==> config.mk <==
export PLATFORM = ihp-sg13g2
export DESIGN_NAME = dat_rx_deserializer
export DESIGN_NICKNAME = d
export VERILOG_FILES = /design/src/rtl/sdhci_dat_pkg.sv /design/src/rtl/sd_crc16.sv /design/src/rtl/dat_rx_deserializer.sv
export SDC_FILE = /design/constraint.sdc
export NUM_CORES = 1
export LEC_CHECK = 0
export BUFFER_PORTS_ARGS = -buffer_cell sg13g2_buf_4
export CORE_MARGIN = 22
export CORE_UTILIZATION = 26
export DETAILED_ROUTE_END_ITERATION = 8
export HOLD_SLACK_MARGIN = 0.15
export PLACE_DENSITY = 0.38
export SLEW_MARGIN = 20
export SYNTH_ARGS = -nofsm -noshare
export SYNTH_HDL_FRONTEND = slang
export SYNTH_SLANG_ARGS = --single-unit
==> constraint.sdc <==
create_clock -name clk_i -period 7.8 [get_ports clk_i]
set_clock_uncertainty 0.2 [all_clocks]
set_input_delay 0.39 -clock clk_i [delete_from_list [all_inputs] [get_ports clk_i]]
set_output_delay 0.39 -clock clk_i [all_outputs]
set_load 0.02 [all_outputs]
==> src/rtl/sdhci_dat_pkg.sv <==
// Shared SDHCI data-path types: receive FSM states, CRC16 polynomial, word width.
// No logic, so no latency.
// No flow control; this package holds only types and constants.
package sdhci_dat_pkg;

    localparam int          WordWidth = 32;
    localparam logic [15:0] Crc16Poly = 16'h1021;  // x^16 + x^12 + x^5 + 1

    typedef enum logic [2:0] {
        ST_IDLE,
        ST_WAIT_START,
        ST_DATA,
        ST_CRC,
        ST_END_BIT,
        ST_DONE
    } dat_rx_state_e;

    function automatic logic [15:0] crc16_step(input logic [15:0] crc, input logic bit_in);
        crc16_step = {crc[14:0], 1'b0} ^ ((crc[15] ^ bit_in) ? Crc16Poly : 16'h0000);
    endfunction

endpackage

==> src/rtl/sd_crc16.sv <==
// Serial CRC16, one bit per enabled cycle, MSB first, init 0.
// Latency: crc_o reflects a bit one cycle after enable_i.
// No backpressure; clear_i wins over enable_i.
module sd_crc16
    import sdhci_dat_pkg::*;
(
    input  logic        clk_i,
    input  logic        rst_i,
    input  logic        clear_i,
    input  logic        enable_i,
    input  logic        bit_i,
    output logic [15:0] crc_o
);

    always_ff @(posedge clk_i or posedge rst_i) begin
        if (rst_i) begin
            crc_o <= '0;
        end else if (clear_i) begin
            crc_o <= '0;
        end else if (enable_i) begin
            crc_o <= crc16_step(crc_o, bit_i);
        end
    end

endmodule

==> src/rtl/dat_rx_deserializer.sv <==
// SD DAT receiver: start bit, block data into 32-bit words, per-line CRC16, end bit.
// Latency: data_valid_o one cycle after the sample completing a word; done_o one cycle after end bit.
// No backpressure: the consumer must accept every data_valid_o pulse; abort_i drops the block.
module dat_rx_deserializer
    import sdhci_dat_pkg::*;
#(
    parameter int MaxBlockBitSize = 10
) (
    input  logic                       clk_i,
    input  logic                       rst_i,
    input  logic                       sd_clk_en_i,
    input  logic [3:0]                 dat_i,
    input  logic                       start_i,
    input  logic                       abort_i,
    input  logic [MaxBlockBitSize-1:0] block_size_i,
    input  logic                       bus_width_is_4_i,
    output logic                       data_valid_o,
    output logic [WordWidth-1:0]       data_o,
    output logic                       done_o,
    output logic                       crc_err_o,
    output logic                       end_bit_err_o
);

    localparam int CntW = MaxBlockBitSize + 3;

    dat_rx_state_e               state_q, state_d;
    logic [MaxBlockBitSize-1:0]  blk_size_q;
    logic                        bw4_q;
    logic [CntW-1:0]             bit_cnt_q;
    logic [CntW-1:0]             last_idx;
    logic [3:0]                  crc_cnt_q;
    logic [7:0]                  byte_q, byte_next;
    logic [1:0]                  lane_q;
    logic [WordWidth-1:0]        word_q, word_next;
    logic                        crc_err_q, end_err_q;

    logic                        start_acc, smp, data_smp, crc_smp, end_smp;
    logic                        start_bit, last_data, byte_done;
    logic [3:0]                  line_mask, crc_exp;
    logic [3:0][15:0]            crc_val;

    assign line_mask = bw4_q ? 4'hF : 4'h1;
    assign start_bit = bw4_q ? (dat_i == 4'h0) : ~dat_i[0];
    assign last_idx  = (bw4_q ? {2'b00, blk_size_q, 1'b0} : {blk_size_q, 3'b000}) - CntW'(1);
    assign last_data = (bit_cnt_q == last_idx);

    // Abort suppresses every sampling action in its cycle.
    assign smp       = sd_clk_en_i & ~abort_i;
    assign start_acc = (state_q == ST_IDLE) & start_i & ~abort_i;
    assign data_smp  = smp & (state_q == ST_DATA);
    assign crc_smp   = smp & (state_q == ST_CRC);
    assign end_smp   = smp & (state_q == ST_END_BIT);

    always_comb begin
        state_d = state_q;
        if (abort_i && state_q != ST_IDLE) begin
            state_d = ST_IDLE;
        end else begin
            case (state_q)
                ST_IDLE:       if (start_acc) state_d = ST_WAIT_START;
                ST_WAIT_START: if (sd_clk_en_i && start_bit)
                                   state_d = (blk_size_q == '0) ? ST_CRC : ST_DATA;
                ST_DATA:       if (sd_clk_en_i && last_data) state_d = ST_CRC;
                ST_CRC:        if (sd_clk_en_i && crc_cnt_q == 4'd15) state_d = ST_END_BIT;
                ST_END_BIT:    if (sd_clk_en_i) state_d = ST_DONE;
                ST_DONE:       state_d = ST_IDLE;
                default:       state_d = ST_IDLE;
            endcase
        end
    end

    always_ff @(posedge clk_i or posedge rst_i) begin
        if (rst_i) begin
            state_q <= ST_IDLE;
        end else begin
            state_q <= state_d;
        end
    end

    always_comb begin
        byte_next = bw4_q ? {byte_q[3:0], dat_i} : {byte_q[6:0], dat_i[0]};
        byte_done = bw4_q ? bit_cnt_q[0] : (bit_cnt_q[2:0] == 3'd7);
        word_next = word_q;
        word_next[{lane_q, 3'b000} +: 8] = byte_next;
        for (int i = 0; i < 4; i++) begin
            crc_exp[i] = crc_val[i][4'd15 - crc_cnt_q];
        end
    end

    always_ff @(posedge clk_i or posedge rst_i) begin
        if (rst_i) begin
            blk_size_q   <= '0;
            bw4_q        <= 1'b0;
            bit_cnt_q    <= '0;
            crc_cnt_q    <= '0;
            byte_q       <= '0;
            lane_q       <= '0;
            word_q       <= '0;
            crc_err_q    <= 1'b0;
            end_err_q    <= 1'b0;
            data_valid_o <= 1'b0;
            data_o       <= '0;
        end else begin
            data_valid_o <= 1'b0;
            if (start_acc) begin
                blk_size_q <= block_size_i;
                bw4_q      <= bus_width_is_4_i;
                bit_cnt_q  <= '0;
                crc_cnt_q  <= '0;
                byte_q     <= '0;
                lane_q     <= '0;
                word_q     <= '0;
                crc_err_q  <= 1'b0;
                end_err_q  <= 1'b0;
            end
            if (data_smp) begin
                bit_cnt_q <= bit_cnt_q + CntW'(1);
                byte_q    <= byte_next;
                // The last sample always closes a byte, so a partial word flushes here too.
                if (byte_done && (lane_q == 2'd3 || last_data)) begin
                    data_o       <= word_next;
                    data_valid_o <= 1'b1;
                    word_q       <= '0;
                    lane_q       <= '0;
                end else if (byte_done) begin
                    word_q <= word_next;
                    lane_q <= lane_q + 2'd1;
                end
            end
            if (crc_smp) begin
                crc_cnt_q <= crc_cnt_q + 4'd1;
                if (|((crc_exp ^ dat_i) & line_mask)) crc_err_q <= 1'b1;
            end
            if (end_smp && |(~dat_i & line_mask)) begin
                end_err_q <= 1'b1;
            end
        end
    end

    for (genvar g = 0; g < 4; g++) begin : g_crc
        sd_crc16 u_crc (
            .clk_i    (clk_i),
            .rst_i    (rst_i),
            .clear_i  (start_acc),
            .enable_i (data_smp),
            .bit_i    (dat_i[g]),
            .crc_o    (crc_val[g])
        );
    end

    assign done_o        = (state_q == ST_DONE);
    assign crc_err_o     = done_o & crc_err_q;
    assign end_bit_err_o = done_o & end_err_q;

endmodule

==> ihp-sg13g2_excerpts/config.mk <==
# From ihp-sg13g2/config.mk (excerpt)
# The design's config.mk overrides what is set with ?=.
export DONT_USE_CELLS += \
sg13g2_lgcp_1 \
sg13g2_sighold \
sg13g2_slgcp_1 \
sg13g2_dfrbp_2
export IO_PLACER_V ?= Metal2
export IO_PLACER_H ?= Metal3
export MIN_ROUTING_LAYER    ?= Metal2
export MAX_ROUTING_LAYER    ?= Metal5
==> ihp-sg13g2_excerpts/tech.lef <==
# From ihp-sg13g2/lef/sg13g2_tech.lef (excerpt)
LAYER Metal1
  TYPE ROUTING ;
  DIRECTION HORIZONTAL ;
  PITCH 0.42 ;
  WIDTH 0.16 ;
END Metal1
LAYER Metal2
  TYPE ROUTING ;
  DIRECTION VERTICAL ;
  PITCH 0.48 ;
  WIDTH 0.20 ;
END Metal2
LAYER Metal3
  TYPE ROUTING ;
  DIRECTION HORIZONTAL ;
  PITCH 0.42 ;
  WIDTH 0.20 ;
END Metal3
LAYER Metal4
  TYPE ROUTING ;
  DIRECTION VERTICAL ;
  PITCH 0.48 ;
  WIDTH 0.20 ;
END Metal4
LAYER Metal5
  TYPE ROUTING ;
  DIRECTION HORIZONTAL ;
  PITCH 0.42 ;
  WIDTH 0.20 ;
END Metal5
# From ihp-sg13g2/lef/sg13g2_stdcell.lef (excerpt)
SITE CoreSite
  CLASS CORE ;
  SIZE 0.48 BY 3.78 ;
END CoreSite
==> ihp-sg13g2_excerpts/setRC.tcl <==
# From ihp-sg13g2/setRC.tcl (excerpt)
# Resistance in kohm and capacitance in pF, per um of wire. Final timing uses extracted values instead.
set_layer_rc -layer Metal2 -resistance 2.53519E-03 -capacitance 1.69121E-04
set_layer_rc -layer Metal3 -resistance 1.54329E-03 -capacitance 1.82832E-04
set_layer_rc -layer Metal4 -resistance 6.31424E-04 -capacitance 1.66454E-04
set_layer_rc -layer Metal5 -resistance 6.84051E-04 -capacitance 8.57431E-05
set_wire_rc -signal -resistance 2.07259E-03 -capacitance 1.73072E-04
set_wire_rc -clock -resistance 2.48603E-03 -capacitance 1.44812E-04
==> ihp-sg13g2_excerpts/cells.lib <==
/* Parts of the Liberty data used for synthesis and timing (excerpt, values as in the source). It
   holds, for a selection of cell families, the type with the most instances after synthesis of the
   first run. Some cells of the worst setup path after synthesis of the first run are included. Some
   of that path's arcs have their delay table, with only the index points near the path's slews and
   loads. Where several tables fit an arc's edges, the slowest sets its delay; tables that set no
   delay on this path are left out. Further tables are examples, with their first few index points
   only. Everything else is left out. */
/* ihp-sg13g2/lib/sg13g2_stdcell_typ_1p20V_25C.lib */
library (sg13g2_stdcell_typ_1p20V_25C) {
  delay_model : table_lookup;
  capacitive_load_unit (1,pf);
  leakage_power_unit : "1pW";
  time_unit : "1ns";
  voltage_unit : "1V";
  nom_temperature : 25;
  nom_voltage : 1.2;
  operating_conditions (sg13g2_stdcell_typ_1p20V_25C) {
    process : 1;
    temperature : 25;
    voltage : 1.2;
  }
  power_lut_template (POWER_7x7ds1) {
    variable_1 : input_transition_time;
    variable_2 : total_output_net_capacitance;
  }
  lu_table_template (TIMING_DELAY_7x7ds1) {
    variable_1 : input_net_transition;
    variable_2 : total_output_net_capacitance;
  }
  power_lut_template (passive_POWER_7x1ds1) {
    variable_1 : input_transition_time;
  }
  cell (sg13g2_a22oi_1) {
    area : 10.8486;
    cell_leakage_power : 138.865;
    pin (Y) {
      direction : "output";
      function : "!((A1*A2)+(B1*B2))";
      max_capacitance : 0.3;
      internal_power () {
        related_pin : "B2";
        rise_power (POWER_7x7ds1) {
          index_1 ("0.0186, 0.0966, 0.174");
          index_2 ("0.001, 0.0234");
          values ( \
            "0.00281697, 0.00308297", \
            "0.0025287, 0.00283682", \
            "0.00258575, 0.00281569" \
          );
        }
      }
    }
    pin (A1) {
      direction : "input";
      capacitance : 0.00310361;
      rise_capacitance : 0.00308057;
      fall_capacitance : 0.00312665;
    }
    pin (A2) {
      direction : "input";
      capacitance : 0.00309569;
      rise_capacitance : 0.00314706;
      fall_capacitance : 0.00304433;
    }
    pin (B1) {
      direction : "input";
      capacitance : 0.00303787;
      rise_capacitance : 0.00317505;
      fall_capacitance : 0.0029007;
    }
    pin (B2) {
      direction : "input";
      capacitance : 0.00301539;
      rise_capacitance : 0.00307879;
      fall_capacitance : 0.002952;
    }
  }
  cell (sg13g2_and4_1) {
    area : 14.5152;
    pin (X) {
      direction : "output";
      function : "(A*B*C*D)";
      max_capacitance : 0.3;
      timing () {
        related_pin : "D";
        timing_sense : positive_unate;
        timing_type : combinational;
        cell_rise (TIMING_DELAY_7x7ds1) {
          index_1 ("0.0186, 0.0966");
          index_2 ("0.001, 0.0234");
          values ( \
            "0.139669, 0.222515", \
            "0.167619, 0.250848" \
          );
        }
      }
    }
    pin (A) {
      direction : "input";
      capacitance : 0.00236977;
      rise_capacitance : 0.0023564;
      fall_capacitance : 0.00238314;
    }
    pin (B) {
      direction : "input";
      capacitance : 0.00249579;
      rise_capacitance : 0.00253026;
      fall_capacitance : 0.00246131;
    }
    pin (C) {
      direction : "input";
      capacitance : 0.00249119;
      rise_capacitance : 0.00253497;
      fall_capacitance : 0.00244741;
    }
    pin (D) {
      direction : "input";
      capacitance : 0.00249915;
      rise_capacitance : 0.00255237;
      fall_capacitance : 0.00244592;
    }
  }
  cell (sg13g2_buf_1) {
    area : 7.2576;
    pin (X) {
      direction : "output";
      function : "A";
      max_capacitance : 0.3;
      timing () {
        related_pin : "A";
        timing_sense : positive_unate;
        timing_type : combinational;
        cell_rise (TIMING_DELAY_7x7ds1) {
          index_1 ("0.0186, 0.0966");
          index_2 ("0.001, 0.0234");
          values ( \
            "0.0497009, 0.115315", \
            "0.0829743, 0.149228" \
          );
        }
      }
    }
    pin (A) {
      direction : "input";
      capacitance : 0.00226339;
      rise_capacitance : 0.00229273;
      fall_capacitance : 0.00223405;
    }
  }
  cell (sg13g2_buf_2) {
    area : 9.072;
    pin (X) {
      direction : "output";
      function : "A";
      max_capacitance : 0.6;
      timing () {
        related_pin : "A";
        timing_sense : positive_unate;
        timing_type : combinational;
        cell_rise (TIMING_DELAY_7x7ds1) {
          index_1 ("0.0186, 0.0966");
          index_2 ("0.001, 0.0468, 0.078");
          values ( \
            "0.0560683, 0.126202, 0.169967", \
            "0.0935084, 0.164723, 0.20844" \
          );
        }
      }
    }
    pin (A) {
      direction : "input";
      capacitance : 0.00261926;
      rise_capacitance : 0.002663;
      fall_capacitance : 0.00257552;
    }
  }
  cell (sg13g2_dfrbpq_1) {
    area : 48.9888;
    cell_leakage_power : 510.516;
    pin (Q) {
      direction : "output";
      function : "IQ";
      max_capacitance : 0.3;
    }
    pin (CLK) {
      direction : "input";
      capacitance : 0.00276968;
      rise_capacitance : 0.00296935;
      fall_capacitance : 0.00253673;
      internal_power () {
        rise_power (passive_POWER_7x1ds1) {
          index_1 ("0.0186, 0.0966, 0.174");
          values ( \
            "0.0110468, 0.0106605, 0.0106869" \
          );
        }
      }
    }
    pin (D) {
      direction : "input";
      capacitance : 0.00141962;
      rise_capacitance : 0.00140953;
      fall_capacitance : 0.00142972;
    }
    pin (RESET_B) {
      direction : "input";
      capacitance : 0.00508666;
      rise_capacitance : 0.00509659;
      fall_capacitance : 0.00507838;
    }
    ff (IQ,IQN) {
      clear : "RESET_B'";
      clocked_on : "CLK";
      next_state : "D";
    }
  }
  cell (sg13g2_inv_1) {
    area : 5.4432;
    cell_leakage_power : 63.0032;
    pin (Y) {
      direction : "output";
      function : "!(A)";
      max_capacitance : 0.3;
    }
    pin (A) {
      direction : "input";
      capacitance : 0.00286745;
      rise_capacitance : 0.0029192;
      fall_capacitance : 0.00281571;
    }
  }
  cell (sg13g2_nand3_1) {
    area : 9.072;
    pin (Y) {
      direction : "output";
      function : "!(A*B*C)";
      max_capacitance : 0.3;
      timing () {
        related_pin : "C";
        timing_sense : negative_unate;
        timing_type : combinational;
        cell_rise (TIMING_DELAY_7x7ds1) {
          index_1 ("0.0186, 0.0966, 0.174");
          index_2 ("0.001, 0.0234");
          values ( \
            "0.0313866, 0.0958941", \
            "0.0617536, 0.139592", \
            "0.0792797, 0.175198" \
          );
        }
      }
    }
    pin (A) {
      direction : "input";
      capacitance : 0.00287977;
      rise_capacitance : 0.00291574;
      fall_capacitance : 0.0028438;
    }
    pin (B) {
      direction : "input";
      capacitance : 0.00300949;
      rise_capacitance : 0.00311491;
      fall_capacitance : 0.00290407;
    }
    pin (C) {
      direction : "input";
      capacitance : 0.00297917;
      rise_capacitance : 0.00310025;
      fall_capacitance : 0.00285809;
    }
  }
  cell (sg13g2_nand4_1) {
    area : 10.8864;
    pin (Y) {
      direction : "output";
      function : "!(A*B*C*D)";
      max_capacitance : 0.3;
      timing () {
        related_pin : "D";
        timing_sense : negative_unate;
        timing_type : combinational;
        cell_fall (TIMING_DELAY_7x7ds1) {
          index_1 ("0.0186, 0.0966, 0.174");
          index_2 ("0.001, 0.0234");
          values ( \
            "0.0829563, 0.26089", \
            "0.108794, 0.289985", \
            "0.1265, 0.313436" \
          );
        }
      }
    }
    pin (A) {
      direction : "input";
      capacitance : 0.00287103;
      rise_capacitance : 0.00290247;
      fall_capacitance : 0.00283958;
    }
    pin (B) {
      direction : "input";
      capacitance : 0.00301034;
      rise_capacitance : 0.00310698;
      fall_capacitance : 0.00291369;
    }
    pin (C) {
      direction : "input";
      capacitance : 0.00302907;
      rise_capacitance : 0.00313842;
      fall_capacitance : 0.00291972;
    }
    pin (D) {
      direction : "input";
      capacitance : 0.00299934;
      rise_capacitance : 0.00312127;
      fall_capacitance : 0.00287742;
    }
  }
  cell (sg13g2_nor3_2) {
    area : 16.3296;
    pin (Y) {
      direction : "output";
      function : "!(A+B+C)";
      max_capacitance : 0.6;
      timing () {
        related_pin : "C";
        timing_sense : negative_unate;
        timing_type : combinational;
        cell_rise (TIMING_DELAY_7x7ds1) {
          index_1 ("0.174, 0.3294");
          index_2 ("0.001, 0.0468");
          values ( \
            "0.0837911, 0.313448", \
            "0.103388, 0.372808" \
          );
        }
      }
    }
    pin (A) {
      direction : "input";
      capacitance : 0.00575969;
      rise_capacitance : 0.00569391;
      fall_capacitance : 0.00582547;
    }
    pin (B) {
      direction : "input";
      capacitance : 0.0057518;
      rise_capacitance : 0.00575015;
      fall_capacitance : 0.00575344;
    }
    pin (C) {
      direction : "input";
      capacitance : 0.00557185;
      rise_capacitance : 0.00574315;
      fall_capacitance : 0.00540054;
    }
  }
  cell (sg13g2_o21ai_1) {
    area : 9.072;
    pin (Y) {
      direction : "output";
      function : "!((A1+A2)*B1)";
      max_capacitance : 0.3;
      timing () {
        related_pin : "B1";
        timing_sense : negative_unate;
        timing_type : combinational;
        when : "(!A1 * A2)";
        cell_fall (TIMING_DELAY_7x7ds1) {
          index_1 ("0.0186, 0.0966, 0.174");
          index_2 ("0.001, 0.0234, 0.039");
          values ( \
            "0.0305325, 0.125421, 0.189685", \
            "0.0513187, 0.164905, 0.230136", \
            "0.0623565, 0.198658, 0.268314" \
          );
        }
      }
    }
    pin (A1) {
      direction : "input";
      capacitance : 0.00337155;
      rise_capacitance : 0.00346418;
      fall_capacitance : 0.00327892;
    }
    pin (A2) {
      direction : "input";
      capacitance : 0.0033406;
      rise_capacitance : 0.00352754;
      fall_capacitance : 0.00315366;
    }
    pin (B1) {
      direction : "input";
      capacitance : 0.00320963;
      rise_capacitance : 0.00329962;
      fall_capacitance : 0.00311964;
    }
  }
}
== The excerpt's cells in the synthesized netlist of the first run ==
{| class="wikitable"
|+ Cells by type
! library cell !! count !! total area (um^2)
|-
| dfrbpq_1 || 171 || 8377.1
|-
| inv_1 || 91 || 495.3
|-
| a22oi_1 || 82 || 889.6
|-
| o21ai_1 || 81 || 734.8
|-
| buf_1 || 72 || 522.5
|-
| nand3_1 || 26 || 235.9
|-
| nand4_1 || 19 || 206.8
|-
| buf_2 || 11 || 99.8
|-
| and4_1 || 2 || 29.0
|-
| nor3_2 || 1 || 16.3
|-
| other types (24) || 382 || 4575.9
|-
| total || 938 || 16183.2
|}

== Cell delays on the worst setup path before layout of the first run ==
OpenSTA, ideal clock, no wires.

* Path type: input port to flip-flop
* Arrival at the input port: 0.3900 ns

{| class="wikitable"
|+ Arc by arc
! library cell !! timing arc !! transitions !! slew at the input (ns) !! fanout !! load (pF) !! cell delay (ns)
|-
| buf_2 || A to X || fall to fall || 0.0000 || 8 || 0.0261 || 0.0860
|-
| nor2_2 || A to Y || fall to rise || 0.0517 || 6 || 0.0170 || 0.0994
|-
| and4_1 || D to X || rise to rise || 0.0911 || 1 || 0.0027 || 0.1718
|-
| buf_2 || A to X || rise to rise || 0.0389 || 8 || 0.0202 || 0.0953
|-
| and3_1 || B to X || rise to rise || 0.0528 || 1 || 0.0023 || 0.1170
|-
| buf_1 || A to X || rise to rise || 0.0306 || 4 || 0.0144 || 0.0942
|-
| nand4_1 || D to Y || rise to fall || 0.0683 || 4 || 0.0143 || 0.2060
|-
| nor3_2 || C to Y || fall to rise || 0.1936 || 5 || 0.0159 || 0.1628
|-
| nand4_1 || D to Y || rise to fall || 0.1559 || 2 || 0.0060 || 0.1639
|-
| nand3_1 || C to Y || fall to rise || 0.1113 || 1 || 0.0033 || 0.0734
|-
| o21ai_1 || B1 to Y || rise to fall || 0.0513 || 1 || 0.0014 || 0.0412
|}

* Data arrival time: 1.7010 ns
* Required time: 7.4766 ns
* Path slack: 5.7757 ns

==> results of run 1 <==
-- timing repair --
| action | CTS | global route |
|---|---|---|
| hold endpoints to repair | 151 | 1 |
| setup buffers | 0 | 0 |
| hold buffers | 178 | 1 |
-- synthesized netlist by cell type (all sizes together) --
| library cell | n |
|---|---|
| and2 | 15 |
| xnor2 | 25 |
| nor3 | 17 |
| xor2 | 3 |
| or4 | 3 |
| nor2b | 11 |
| nor2 | 47 |
| a21oi | 50 |
| nand3 | 26 |
| a21o | 30 |
| nand2b | 13 |
| nor4 | 10 |
| mux2 | 56 |
| buf | 89 |
| inv | 92 |
| o21ai | 81 |
| dfrbpq | 171 |
| a221oi | 3 |
| nand3b | 7 |
| nand2 | 57 |
| and4 | 2 |
| or3 | 6 |
| mux4 | 11 |
| or2 | 4 |
| nand4 | 19 |
| and3 | 8 |
| a22oi | 82 |
-- cell families (layout without fill, tap and decap cells) --
| family | count (synthesis) | in the layout | share of synthesized area (%) |
|---|---|---|---|
| AO/OA/AOI/OAI | 246 | 246 | 15.5 |
| AND/OR/NAND/NOR | 245 | 245 | 13.7 |
| buffers and inverters | 181 | 484 | 7.66 |
| flip-flops | 171 | 171 | 51.8 |
| multiplexers | 67 | 67 | 8.87 |
| XOR/XNOR | 28 | 28 | 2.51 |
-- metrics by stage --
step	setup slack (ns)	hold WS, ns	std cells	cell area, sq um	util (%)
finish	4.57	0.137	1241	21400	35.0
global route	4.26	0.161	1241	21400	35.0
CTS	4.50	0.150	1240	21400	35.0
detailed placement	4.52	0.0588	1002	17000	27.7
global placement	4.64	0.0579	1002	17000	27.7
floorplan	4.10	0.0457	938	16200	-
-- cell type report --
cell class                 instances  area [sq um]  area share [%]
multi-input combinational        586          6570            30.6
sequential                       171          8380            39.1
inverter                          92           503            2.34
clock buffer                      49          1500            7.01
timing repair buffer             332          4430            20.7
clock inverter                    11          59.9           0.279
-- report_power, final --
| group | total (uW) | internal [uW] | switching (uW) |
|---|---|---|---|
| clock | 919 | 613 | 303 |
| combinational | 593 | 299 | 294 |
| sequential | 1390 | 1330 | 60.0 |
-- worst max-delay path by stage --
stage	slack (ns)	start	end	cells after the start
final	4.57	bw4_q	data_o[3]	14
after global routing	4.26	bw4_q	data_o[3]	14
after CTS	4.50	bw4_q	data_o[3]	14
after detailed placement	4.52	bw4_q	data_o[4]	14
after global placement	4.64	bw4_q	data_o[2]	14
after floorplan	4.10	rst_i	bit_cnt_q[0]	1
-- worst max-delay path, delay by kind of cell, from the launching register on --
family,cells,cell delay (ns)
flops,1,0.19
compound gates,1,0.31
xor+xnor,2,0.23
mux,2,0.39
simple gates,3,0.59
buf+inv,6,1.21
-- flip-flops by register name (all words and copies together) (netlist names), 2 cells and up --
name,flops
blk_size_q,10
lane_q,2
bit_cnt_q,13
data_o,32
g_crc.u_crc.crc_o,64
state_q,3
word_q,32
byte_q,7
crc_cnt_q,4
-- routing by layer --
| metal | vias to the layer above | part of all wire, % |
|---|---|---|
| Metal1 | 3995 | - |
| Metal2 | 3511 | 53 |
| Metal3 | 48 | 46 |
| Metal4 | 0 | 0.75 |
| Metal5 | - | 0 |
==> flow_metrics.tcl, run 1 <==
set metrics [dict create \
    status "finished with violations" \
    violations "fanout limit" \
    slew_headroom_pct 79.2 \
    regToRegStartpoint "bw4_q" \
    drv_fanout 1 \
    via_count 7554 \
    hold_end "bit_cnt_q[12]" \
    critical_path_class "reg2reg" \
    drt_iter0_drc 272 \
    core_area_sq_um 61200 \
    rsz0062_at_grt "false" \
    grtUsagemetal4_pct 0 \
    r2r_slack_ns 4.57 \
    crit_top_cell "buf_1" \
    grt-ovfl-total 0 \
    r2r-end "data_o[3]" \
    worstSetupEndpointType "flop" \
    hold_viol_final 0 \
    nNetsFinal 1252 \
    area_growth_pct 32.5 \
    yosysSeqAreaShare_pct 51.8 \
    slowest_stage "nor4_2" \
    final_cell_mix "dlygate4sd3_1, dfrbpq_1, inv_1" \
    hold_path_class "reg2reg" \
    clock.fmax_ghz 0.310 \
    grt_max_degree 17 \
    cts.sinks 171 \
    synth_seq_cells 171 \
    tapCellCount 0 \
    wirelength_mm 36.3 \
    ir_drop_v 0.00181 \
    routed-wl-metal3_mm 16.6 \
    use_metal3_pct 9.49 \
    ctsRootBufferMaster "buf_8" \
    layout_min_cycle_time_ns 3.23 \
    antenna_found_initial 0 \
    grt_pass1_vias 8468 \
    whs_path_depth 2 \
    hp-start "bit_cnt_q[9]" \
    required_ns 7.85 \
    via_per_inst 6.09 \
    cts_tree "built" \
    drv_cap 0 \
    critPathArrivalTime_ns 3.28 \
    cts_buffer_depth 3 \
    post-synth-top-area-fraction_pct 51.8 \
    reg2reg_depth 14 \
    ys_top_cells_by_area "dfrbpq_1, mux2_1, a22oi_1" \
    antenna_cells 0 \
    ctsHtreeMaxLevel 5 \
    synth.largest_area_cell "dfrbpq_1" \
    avgSynthCellArea_sq_um 17.3 \
    wl_metal2_mm 19.4 \
    start_util_pct 26.4 \
    netlist_area_sq_um 16200 \
    grt_pass1_wl_mm 57.3 \
    rows 65 \
    nFillCells 3965 \
    dieWidth_um 294 \
    use_metal2_pct 13.6 \
    routed-wl-metal4_um 273 \
    slowest_delay_ns 0.39 \
    drt_pass1_iterations 4 \
    post-route-drc-count 0 \
    die_area_sq_um 86100 \
    leakage_uw 2.63 \
    finalPower_uw 2900 \
    insertion_delay_ns 0.38 \
    synth_fp_nets 958 \
    worst_pin_slew_ns 0.522 \
    syn_inst 938 \
    post_cts_resized 0 \
    fin_setup_tns_ns 0 \
    busiest_layer "Metal2" \
    fin_crit_sh_pct 41.4 \
    drive_above_1_share_pct 8.78 \
    timing_max_transition_violations_final 0 \
    synth_cell_types 34 \
    path_max_fanout 8 \
    final_common_cell "dlygate4sd3_1" \
    cts_made_buffers 49 \
    ios 56 \
    gp_congestion 0.467 \
    p_per_area_nw_per_um2 135 \
    wl_per_cell_um 29.3 \
    ys_warn_count 1 \
    ant_nets 0 \
    setup_viol 0 \
    io_buffer_count 55 \
    crit_chain "buf_1 -> buf_1 -> buf_1 -> mux2_1 -> xor2_1 -> xnor2_1 -> nor2b_1 -> nand3_1 -> nor4_2 -> o21ai_1 -> buf_1 -> buf_1 -> buf_1 -> mux2_1" \
    dpl.hpwl_mm 25.0 \
    track_usage_pct 5.67 \
    die_y_um 294 \
    cts.clk_slew.worst_paths_ns 0.03 \
    crit_path_start_kind "flop" \
]
Power figures use the tool's default switching activity.
==> run 2, diff against run 1 <==
- PLACE_DENSITY: 0.38 -> 0.39
- clock period: 7.8 -> 2.89 ns (I/O delays scaled with it)
==> flow_metrics.tcl, run 2 (synthesis gave the netlist of run 1 again) <==
set metrics [dict create \
    start_util_pct 26.4 \
    insertion_delay_ns 0.38 \
    power_switching_uw 1770 \
    holdWs_ns 0.140 \
    nFillCells 3914 \
    clock.fmax_ghz 0.395 \
    timing_max_transition_violations_final 0 \
    cts_made_buffers 49 \
    antenna_cells 0 \
    final_cell_mix "dlygate4sd3_1, dfrbpq_1, buf_1" \
    cts.sinks 171 \
    io_buffer_count 55 \
    leakage_uw 2.62 \
    p_clk_share_pct 31.5 \
    violations "fanout limit" \
    grt_pass1_wl_mm 56.7 \
    status "finished with violations" \
    ant_nets 0 \
    reg2reg_depth 11 \
    post_cts_resized 0 \
    nNetsFinal 1277 \
    via_count 7776 \
    tapCellCount 0 \
    setup_viol 0 \
    track_usage_pct 5.60 \
    crit_path_start_kind "flop" \
    dpl.hpwl_mm 24.9 \
    rsz0062_at_grt "false" \
    power_frac_seq_pct 47.8 \
    hold_path_class "reg2reg" \
    die_y_um 294 \
    cts_tree "built" \
    hold_viol_final 0 \
    regMostFlops "g_crc.u_crc.crc_o" \
    power.internal_uw 6070 \
    required_ns 2.95 \
    grt-ovfl-total 0 \
    critPathArrivalTime_ns 2.59 \
    p_per_area_nw_per_um2 360 \
    grt_max_degree 17 \
    grt_pass1_vias 8369 \
    rows 65 \
    via_per_inst 6.14 \
    dieWidth_um 294 \
    cts_buffer_depth 3 \
    area_growth_pct 34.6 \
    worstSetupEndpointType "flop" \
    wirelength_mm 36.0 \
    layout_min_cycle_time_ns 2.53 \
    critical_path_class "reg2reg" \
    ios 56 \
    post-route-drc-count 0 \
    ir_drop_v 0.00312 \
    final_common_cell "dlygate4sd3_1" \
    drv_cap 0 \
    die_area_sq_um 86100 \
    antenna_found_initial 0 \
    whs_path_depth 2 \
    largest_reg_flops 64 \
    fin_setup_tns_ns 0 \
    drive_above_1_share_pct 9.00 \
    core_area_sq_um 61200 \
    gp_congestion 0.467 \
    cts.clk_slew.worst_paths_ns 0.03 \
    wl_per_cell_um 28.4 \
    slew_headroom_pct 77.6 \
    combPwrFrac_pct 20.7 \
    path_max_fanout 8 \
    swShare_pct 22.6 \
    ctsRootBufferMaster "buf_8" \
    reg.largest.list "g_crc.u_crc.crc_o: 64 flops, data_o: 32 flops, word_q: 32 flops" \
    drv_fanout 1 \
    worst_pin_slew_ns 0.561 \
    fin_crit_sh_pct 87.6 \
    drt_pass1_iterations 4 \
    drt_iter0_drc 237 \
    ctsHtreeMaxLevel 5 \
]
[run 2: cell types whose count changed in the layout (fill, tap and decap cells not counted), sizes merged]
| cell | previous run | this run |
|---|---|---|
| dlygate4sd3 | 179 | 196 |
| buf | 202 | 210 |
[run 2: worst max-delay path, stage by stage, from the launching register on]
cell	delay [ns]
dfrbpq_1	0.28
buf_2	0.21
buf_2	0.16
and3_1	0.20
nand2_1	0.08
a22oi_1	0.09
or2_1	0.09
o21ai_1	0.11
or3_1	0.17
dlygate4sd3_1	0.38
o21ai_1	0.07
dlygate4sd3_1	0.37
[run 2: timing repair]
action                                 4_1_cts  5_1_grt
hold buffers                               196        0
setup buffers                                0        0
endpoints found under the hold margin      187        0
[run 2: power by group through the flow]
stage | registers (uW) | clock network [uW] | logic, uW
after global routing | 3780 | 2630 | 1790
final | 3750 | 2470 | 1630
after floorplan | 3690 | 0 | 1110
after CTS | 3750 | 2520 | 1630
after global placement | 3800 | 0 | 1360
after detailed placement | 3800 | 0 | 1350
[run 2: path summary, 6_finish.rpt]
kind | start | endpoint | slack [ns]
worst max-delay path | crc_cnt_q[1] | state_q[1] | 0.36
worst min-delay path | g_crc[1].u_crc.crc_o[6] | g_crc[1].u_crc.crc_o[7] | 0.14
worst max register to register | crc_cnt_q[1] | state_q[1] | 0.36
worst min register to register | g_crc[1].u_crc.crc_o[6] | g_crc[1].u_crc.crc_o[7] | 0.14
max in group asynchronous | rst_i | blk_size_q[7] | 1.49
min in group asynchronous | rst_i | g_crc[2].u_crc.crc_o[0] | 0.40
[run 2: layout make-up]
class	count	area, sq um	area share [%]
sequential	171	8380	38.4
multi-input combinational	586	6570	30.1
timing repair buffer	357	4780	21.9
clock buffer	49	1500	6.90
inverter	92	504	2.31
clock inverter	11	59.9	0.275
[run 2: through the flow]
step                      setup WS [ns]  power (uW)  utilization (%)  area [sq um]  instances
after floorplan                   0.858        4810                -         16200        938
after global placement            0.477        5160             27.8         17000       1010
after detailed placement          0.396        5140             27.8         17000       1010
after CTS                         0.328        7900             35.6         21800       1266
after global routing              0.103        8200             35.6         21800       1266
final                             0.358        7850             35.6         21800       1266
[run 2: metal layers]
layer / part of all wire (%) / wire [um] / vias to the layer above / GRT usage [%]
Metal3: 47 / 16900 / 64 / 9.55
Metal4: 0.82 / 294 / 2 / 0.0101
Metal1: - / - / 4064 / -
Metal2: 52 / 18800 / 3646 / 13.2
Metal5: 0.019 / 7 / - / 0
